## src/rtl/cms_pix28_pkg.sv

```systemverilog
// cms_pix28_pkg
// Shared definitions for the pixel-configuration shift sequencer:
//   - state encodings of the serialiser FSM
//   - default configuration word length and divider width
package cms_pix28_pkg;

  localparam int CFG_BITS_DEFAULT = 768;
  localparam int DIV_W_DEFAULT    = 8;

  localparam logic [2:0] ST_IDLE     = 3'd0;
  localparam logic [2:0] ST_SHIFT_LO = 3'd1;
  localparam logic [2:0] ST_SHIFT_HI = 3'd2;
  localparam logic [2:0] ST_GAP      = 3'd3;
  localparam logic [2:0] ST_LOAD     = 3'd4;
  localparam logic [2:0] ST_TAIL     = 3'd5;

  typedef enum logic [2:0] {
    IDLE     = ST_IDLE,
    SHIFT_LO = ST_SHIFT_LO,
    SHIFT_HI = ST_SHIFT_HI,
    GAP      = ST_GAP,
    LOAD     = ST_LOAD,
    TAIL     = ST_TAIL
  } cms_state_t;

endpackage

```

## src/rtl/cfg_halfper_timer.sv

```systemverilog
// cfg_halfper_timer
// Phase timer for the config serialiser. A load strobe starts a phase of
// half_i cycles; tick_o is high on the last cycle of that phase.
// Ports:
//   pl_clk1  in   clock
//   reset    in   synchronous active-high reset
//   load_i   in   start a new phase on the next cycle
//   half_i   in   phase length in cycles (caller guarantees >= 1)
//   tick_o   out  high while the current phase is on its last cycle
module cfg_halfper_timer #(
  parameter int DIV_W = 8
) (
  input  logic             pl_clk1,
  input  logic             reset,
  input  logic             load_i,
  input  logic [DIV_W-1:0] half_i,
  output logic             tick_o
);

  logic [DIV_W-1:0] count;

  // Count down from half_i-1 to 0. Reloading every phase means the
  // maximum divider value never has to wrap through zero.
  always_ff @(posedge pl_clk1) begin
    if (reset) begin
      count <= '0;
    end else if (load_i) begin
      count <= half_i - DIV_W'(1);
    end else if (count != '0) begin
      count <= count - DIV_W'(1);
    end
  end

  assign tick_o = (count == '0);

endmodule

```

## src/rtl/config_shift_sequencer.sv

```systemverilog
// config_shift_sequencer
// Serialises one configuration word MSB first as a config_clk / config_in /
// config_load waveform. Every output comes straight from a flop so the
// downstream ODDR stage sees clean, registered launches.
// Ports:
//   pl_clk1        in   sole clock
//   reset          in   synchronous active-high reset
//   start_i        in   begin a transfer (ignored while busy)
//   abort_i        in   cancel a transfer in progress
//   cfg_word_i     in   word captured on the accepted start cycle
//   clk_div_i      in   half period in pl_clk1 cycles, 0 behaves as 1
//   config_clk_o   out  serial clock
//   config_in_o    out  serial data
//   config_load_o  out  latch pulse after the last bit
//   busy_o         out  transfer in progress
//   done_o         out  one-cycle pulse on normal completion
module config_shift_sequencer
  import cms_pix28_pkg::*;
#(
  parameter int CFG_BITS = CFG_BITS_DEFAULT,
  parameter int DIV_W    = DIV_W_DEFAULT
) (
  input  logic                pl_clk1,
  input  logic                reset,
  input  logic                start_i,
  input  logic                abort_i,
  input  logic [CFG_BITS-1:0] cfg_word_i,
  input  logic [DIV_W-1:0]    clk_div_i,
  output logic                config_clk_o,
  output logic                config_in_o,
  output logic                config_load_o,
  output logic                busy_o,
  output logic                done_o
);

  localparam int CNT_W = (CFG_BITS > 1) ? $clog2(CFG_BITS) : 1;
  localparam logic [CNT_W-1:0] LAST_IDX = CNT_W'(CFG_BITS - 1);

  cms_state_t          state;
  logic [CFG_BITS-1:0] shreg;
  logic [CNT_W-1:0]    bit_cnt;
  logic [DIV_W-1:0]    half_q;
  logic                load_second;

  logic [DIV_W-1:0]    half_start;
  logic [DIV_W-1:0]    timer_half;
  logic                timer_load;
  logic                tick;

  // In IDLE the timer is primed with the divider presented alongside
  // start; afterwards it only ever sees the captured value, so divider
  // changes mid-transfer are invisible.
  assign half_start = (clk_div_i == '0) ? DIV_W'(1) : clk_div_i;
  assign timer_half = (state == IDLE) ? half_start : half_q;
  assign timer_load = (state == IDLE) ? start_i : tick;

  cfg_halfper_timer #(.DIV_W(DIV_W)) u_timer (
    .pl_clk1 (pl_clk1),
    .reset   (reset),
    .load_i  (timer_load),
    .half_i  (timer_half),
    .tick_o  (tick)
  );

  // Main sequencer: outputs are assigned together with the state they
  // belong to, so each output flop already holds the value of the phase
  // being entered. LOAD spans two timer phases, tracked by load_second.
  always_ff @(posedge pl_clk1) begin
    if (reset) begin
      state         <= IDLE;
      shreg         <= '0;
      bit_cnt       <= '0;
      half_q        <= '0;
      load_second   <= 1'b0;
      config_clk_o  <= 1'b0;
      config_in_o   <= 1'b0;
      config_load_o <= 1'b0;
      busy_o        <= 1'b0;
      done_o        <= 1'b0;
    end else begin
      done_o <= 1'b0;
      if (state == IDLE) begin
        if (start_i) begin
          state        <= SHIFT_LO;
          shreg        <= cfg_word_i;
          bit_cnt      <= LAST_IDX;
          half_q       <= half_start;
          load_second  <= 1'b0;
          config_clk_o <= 1'b0;
          config_in_o  <= cfg_word_i[CFG_BITS-1];
          busy_o       <= 1'b1;
        end
      end else if (abort_i) begin
        state         <= IDLE;
        shreg         <= '0;
        bit_cnt       <= '0;
        load_second   <= 1'b0;
        config_clk_o  <= 1'b0;
        config_in_o   <= 1'b0;
        config_load_o <= 1'b0;
        busy_o        <= 1'b0;
      end else if (tick) begin
        case (state)
          SHIFT_LO: begin
            state        <= SHIFT_HI;
            config_clk_o <= 1'b1;
          end
          SHIFT_HI: begin
            config_clk_o <= 1'b0;
            if (bit_cnt != '0) begin
              state       <= SHIFT_LO;
              shreg       <= shreg << 1;
              bit_cnt     <= bit_cnt - CNT_W'(1);
              config_in_o <= shreg[CFG_BITS-2];
            end else begin
              state       <= GAP;
              config_in_o <= 1'b0;
            end
          end
          GAP: begin
            state         <= LOAD;
            load_second   <= 1'b0;
            config_load_o <= 1'b1;
          end
          LOAD: begin
            if (!load_second) begin
              load_second <= 1'b1;
            end else begin
              state         <= TAIL;
              load_second   <= 1'b0;
              config_load_o <= 1'b0;
            end
          end
          TAIL: begin
            state  <= IDLE;
            busy_o <= 1'b0;
            done_o <= 1'b1;
          end
          default: begin
            state         <= IDLE;
            config_clk_o  <= 1'b0;
            config_in_o   <= 1'b0;
            config_load_o <= 1'b0;
            busy_o        <= 1'b0;
          end
        endcase
      end
    end
  end

endmodule
```

## config.mk

```make
export PLATFORM = asap7
export DESIGN_NAME = config_shift_sequencer
export DESIGN_NICKNAME = d
export VERILOG_FILES = /design/src/rtl/cms_pix28_pkg.sv /design/src/rtl/cfg_halfper_timer.sv /design/src/rtl/config_shift_sequencer.sv
export SDC_FILE = /design/constraint.sdc
export NUM_CORES = 2
export LEC_CHECK = 0
export BUFFER_PORTS_ARGS = -buffer_cell BUFx2_ASAP7_75t_R
export CAP_MARGIN = 40
export CORE_MARGIN = 1
export CORE_UTILIZATION = 52
export CORNER = TC
export CTS_BUF_LIST = BUFx8_ASAP7_75t_R
export CTS_CLUSTER_DIAMETER = 10
export DETAILED_ROUTE_END_ITERATION = 8
export GPL_TIMING_DRIVEN = 0
export HOLD_SLACK_MARGIN = 5.0
export PLACE_DENSITY = 0.8
export REMOVE_ABC_BUFFERS = 1
export SLEW_MARGIN = 15
export SYNTH_ARGS = -nofsm -noshare
export SYNTH_HDL_FRONTEND = slang
export SYNTH_SLANG_ARGS = --single-unit
```

## constraint.sdc

```tcl
# times in ps, capacitances in fF
create_clock -name pl_clk1 -period 310 [get_ports pl_clk1]
set_input_delay 46.5 -clock pl_clk1 [delete_from_list [all_inputs] [get_ports pl_clk1]]
set_output_delay 46.5 -clock pl_clk1 [all_outputs]
set_load 0.5 [all_outputs]
```

==> summary.md <==
| Metric | Value |
|---|---|
| Routed Antenna Nets | `0` |
| Tightest Hold Check Type | `in -> reg` |
| Rows | `117` |
| Critical path arrival | `roughly 500 ps` |
| Sequential element share of the synthesized area | `0.443` |
| Via count | `49,500` |
| Top sig layer | `M7` |
| Min cycle time layout | `413 ps` |
| RSZ-0062 raised after global routing | `yes` |
| Ys flop type | `DFFHQNx1` |
| Hpwl dp | `~9000 um` |
| PortBufs | `784` |
| Synthesized flop and latch total | `about 800` |
| WP data required | `397 ps` |
| Power Density | `26,500 nW/um2` |
| Total global routing overflow | `0` |
| Critical Path Sink Type | `flop` |
| Layout Skew | `approximately 9.1 ps` |
| Clock Tree Buf Depth | `3` |
| Setup slack, reg-to-reg | `-103 ps` |
| Netlist cell types | `33` |
| Root Buffer | `BUFx8` |
| DRT Pass-1 Iters | `5` |
| Mean routed wirelength per cell | `3.04 um` |
| Crit path kind | `reg -> reg` |
| Critical path capture point | `shreg[515]` |
| Failing checks | `negative setup slack` |
| Outcome | `finished, violations left` |
| Worst-skew pair later-pin latency | `99 ps` |
| Max_slew headroom | `0.532` |
| YS warnings | `1` |
| Clock-pin transition on the worst setup and hold timing paths | `about 16 ps` |
| GRT Overall Usage | `0.163` |
| WL M4 | `3360 um` |
| Via density | `8.78` |
| Post-Syn Area | `528 um2` |
| M2 WL | `approximately 4600 um` |
| CP max FO | `7` |
| Worst slew pin tran | `150 ps` |
| Die Ht | `33.9 um` |
| Fin crit share | `1.33` |
| Die Width | `33.9 um` |
| Core ar. | `between 1000 and 1500 um2` |
| Final Hold Viols | `0` |
| # diodes | `0` |
| H-tree levels | `3` |
| Fmax | `2420 MHz` |
| Reported max-cap violation count | `0` |
| Pwr Total | `18.7 mW` |
| Final WL | `17,200 um` |
| Critical path startpoint category | `flop` |
| CP Launch Point | `state[0]` |
| First DRT Iteration DRCs | `2,377` |
| Initial core utilization | `0.526` |
| Place WS | `-360 ps` |
| Largest net degree at the start of global routing | `86` |
| Syn avg cell area | `0.141 um2` |
| Worst r2r src | `state[0]` |
| CTS tree | `done` |
| RePlAce Congestion | `0.566` |
| Setup TNS | `-64,248 ps` |
| Wire length of the first global-routing pass | `24,500 um` |
| Inserted Clock Buffers | `95` |
| Static Leak | `612 nW` |
| Share of cells above drive strength 1 | `0.533` |
| Maximum VDD drop | `0.0109 V` |
| Cell count after synthesis | `roughly 3,700` |
| M3 wire len | `roughly 8000 um` |
| Setup violators final | `784` |
| Hold_ws | `roughly 13 ps` |
| Die area | `1150 um2` |
| Reg2Reg Depth | `11` |
| Worst setup margin | `-103 ps` |
| Final core occ | `0.702` |
| Syn-to-layout area delta | `33.5%` |
| Nets | `6,061` |
| CTS sink cnt | `802` |
| Ys async rst share | `0` |
| R2R Path End | `shreg[515]` |
| Max-slew violations | `0` |
| I/O pin count | `roughly 800` |
| Vias in the first global route | `43,800` |
| DRC viols | `0` |
==> critical path: stages (launching register included) <==
cell and delay, ps:
DFFHQNx2 69, BUFx6f 26, NAND2x2 10, OR2x2 26, OA21x2 32, OR2x6 35, BUFx24 28, BUFx24 26
BUFx24 29, BUFx16f 31, AO221x1 32, OA211x2 38
==> Yosys cell counts, drive strengths merged (5+ instances only) <==
cell | n | share of area
BUF | 442 | 0.076
AND2 | 13 | 0.0023
OA211 | 775 | 0.17
OR4 | 6 | 0.0012
AND3 | 13 | 0.0022
OR2 | 11 | 0.0020
AO32 | 5 | 0.0011
NAND2 | 15 | 0.0026
NOR2 | 20 | 0.0033
AO221 | 771 | 0.21
DFFHQN | 802 | 0.44
INV | 789 | 0.065
AOI21 | 10 | 0.0022
OAI21 | 11 | 0.0024
OA21 | 14 | 0.0027
OR3 | 10 | 0.0017
AND4 | 9 | 0.0018
AO21 | 20 | 0.0033
==> power by group <==
| group | switching, mW | internal (mW) |
|---|---|---|
| Clock | 1.13 | 1.37 |
| Sequential | 0.341 | 5.13 |
| Combinational | 4.72 | 6.00 |
| Total | 6.19 | 12.5 |
==> final cells by class <==
class	instances	area, um2
multi-input combinational	1718	221
sequential	802	234
tap	293	8.54
fill	3424	299
timing repair buffer	1875	184
inverter	789	34.6
clock inverter	38	1.95
clock buffer	124	21.7
==> kinds of logic (layout without fill, tap and decap cells) <==
group                      Yosys count  after routing  synth area share
adders and majority gates            1              1          0.000248
xor gates and xnor gates             2              2          0.000607
buffers and inverters             1231           2826             0.141
AOI/OAI and AO/OA                 1610           1610             0.397
DFF                                802            802             0.443
and+or+nand+nor                    100            105            0.0182
==> flip-flops by register name, summed over array words and instances, names as in the netlist <==
| signal | flops |
|---|---|
| config_load_o | 1 |
| bit_cnt | 10 |
| load_second | 1 |
| half_q | 8 |
| state | 3 |
| u_timer.count | 8 |
| config_in_o | 1 |
| config_clk_o | 1 |
| busy_o | 1 |
| shreg | 767 |
| done_o | 1 |
==> timing repair <==
action | 4_1_cts | 5_1_grt
setup endpoints to repair | 788 | 786
pin swaps | 32 | 39
setup buffers | 81 | 27
cloned | 86 | 36
hold buffers | 769 | 1
resized for setup | 96 | 90
hold endpoints to repair | 767 | 1
==> per-stage QoR <==
stage | cells | instance area, um2
after floorplan | 3304 | 488
after global placement | 4381 | 554
after detailed placement | 4480 | 585
after CTS | 5578 | 693
after global routing | 5639 | 705
final | 5639 | 705
==> layer usage <==
layer / track usage / up-vias
M7: 0.00121 / -
M6: 0.000161 / 8
M5: 0.0640 / 14
M4: 0.0611 / 1062
M3: 0.317 / 6532
M2: 0.361 / 24800
M1: - / 17100
==> worst min-delay path by stage <==
stage / start / end / slack (ps) / depth (start not counted)
finish: cfg_word_i[101] / shreg[101] / 13 / 3
global route: cfg_word_i[206] / shreg[206] / 5 / 3
CTS: cfg_word_i[435] / shreg[435] / 5 / 3
detailed placement: config_in_o / config_in_o / 60 / 1
global placement: config_in_o / config_in_o / 59 / 1
floorplan: reset / bit_cnt[2] / 41 / 1
==> placed cells by master (no fill, tap or decap), drive strengths merged <==
master	Yosys	layout
AND2	13	13
AND3	13	14
AND4	9	9
AND5	1	1
AO21	20	20
AO221	771	771
AO31	1	1
AO32	5	5
AOI21	10	10
AOI211	3	3
BUF	442	1999
DFFHQN	802	802
INV	789	827
MAJ	1	1
NAND2	15	15
NAND3	1	1
NOR2	20	21
OA21	14	14
OA211	775	775
OAI21	11	11
OR2	11	14
OR3	10	10
OR4	6	6
OR5	1	1
XNOR2	2	2
Note: power is estimated with default switching activity, not from simulation.
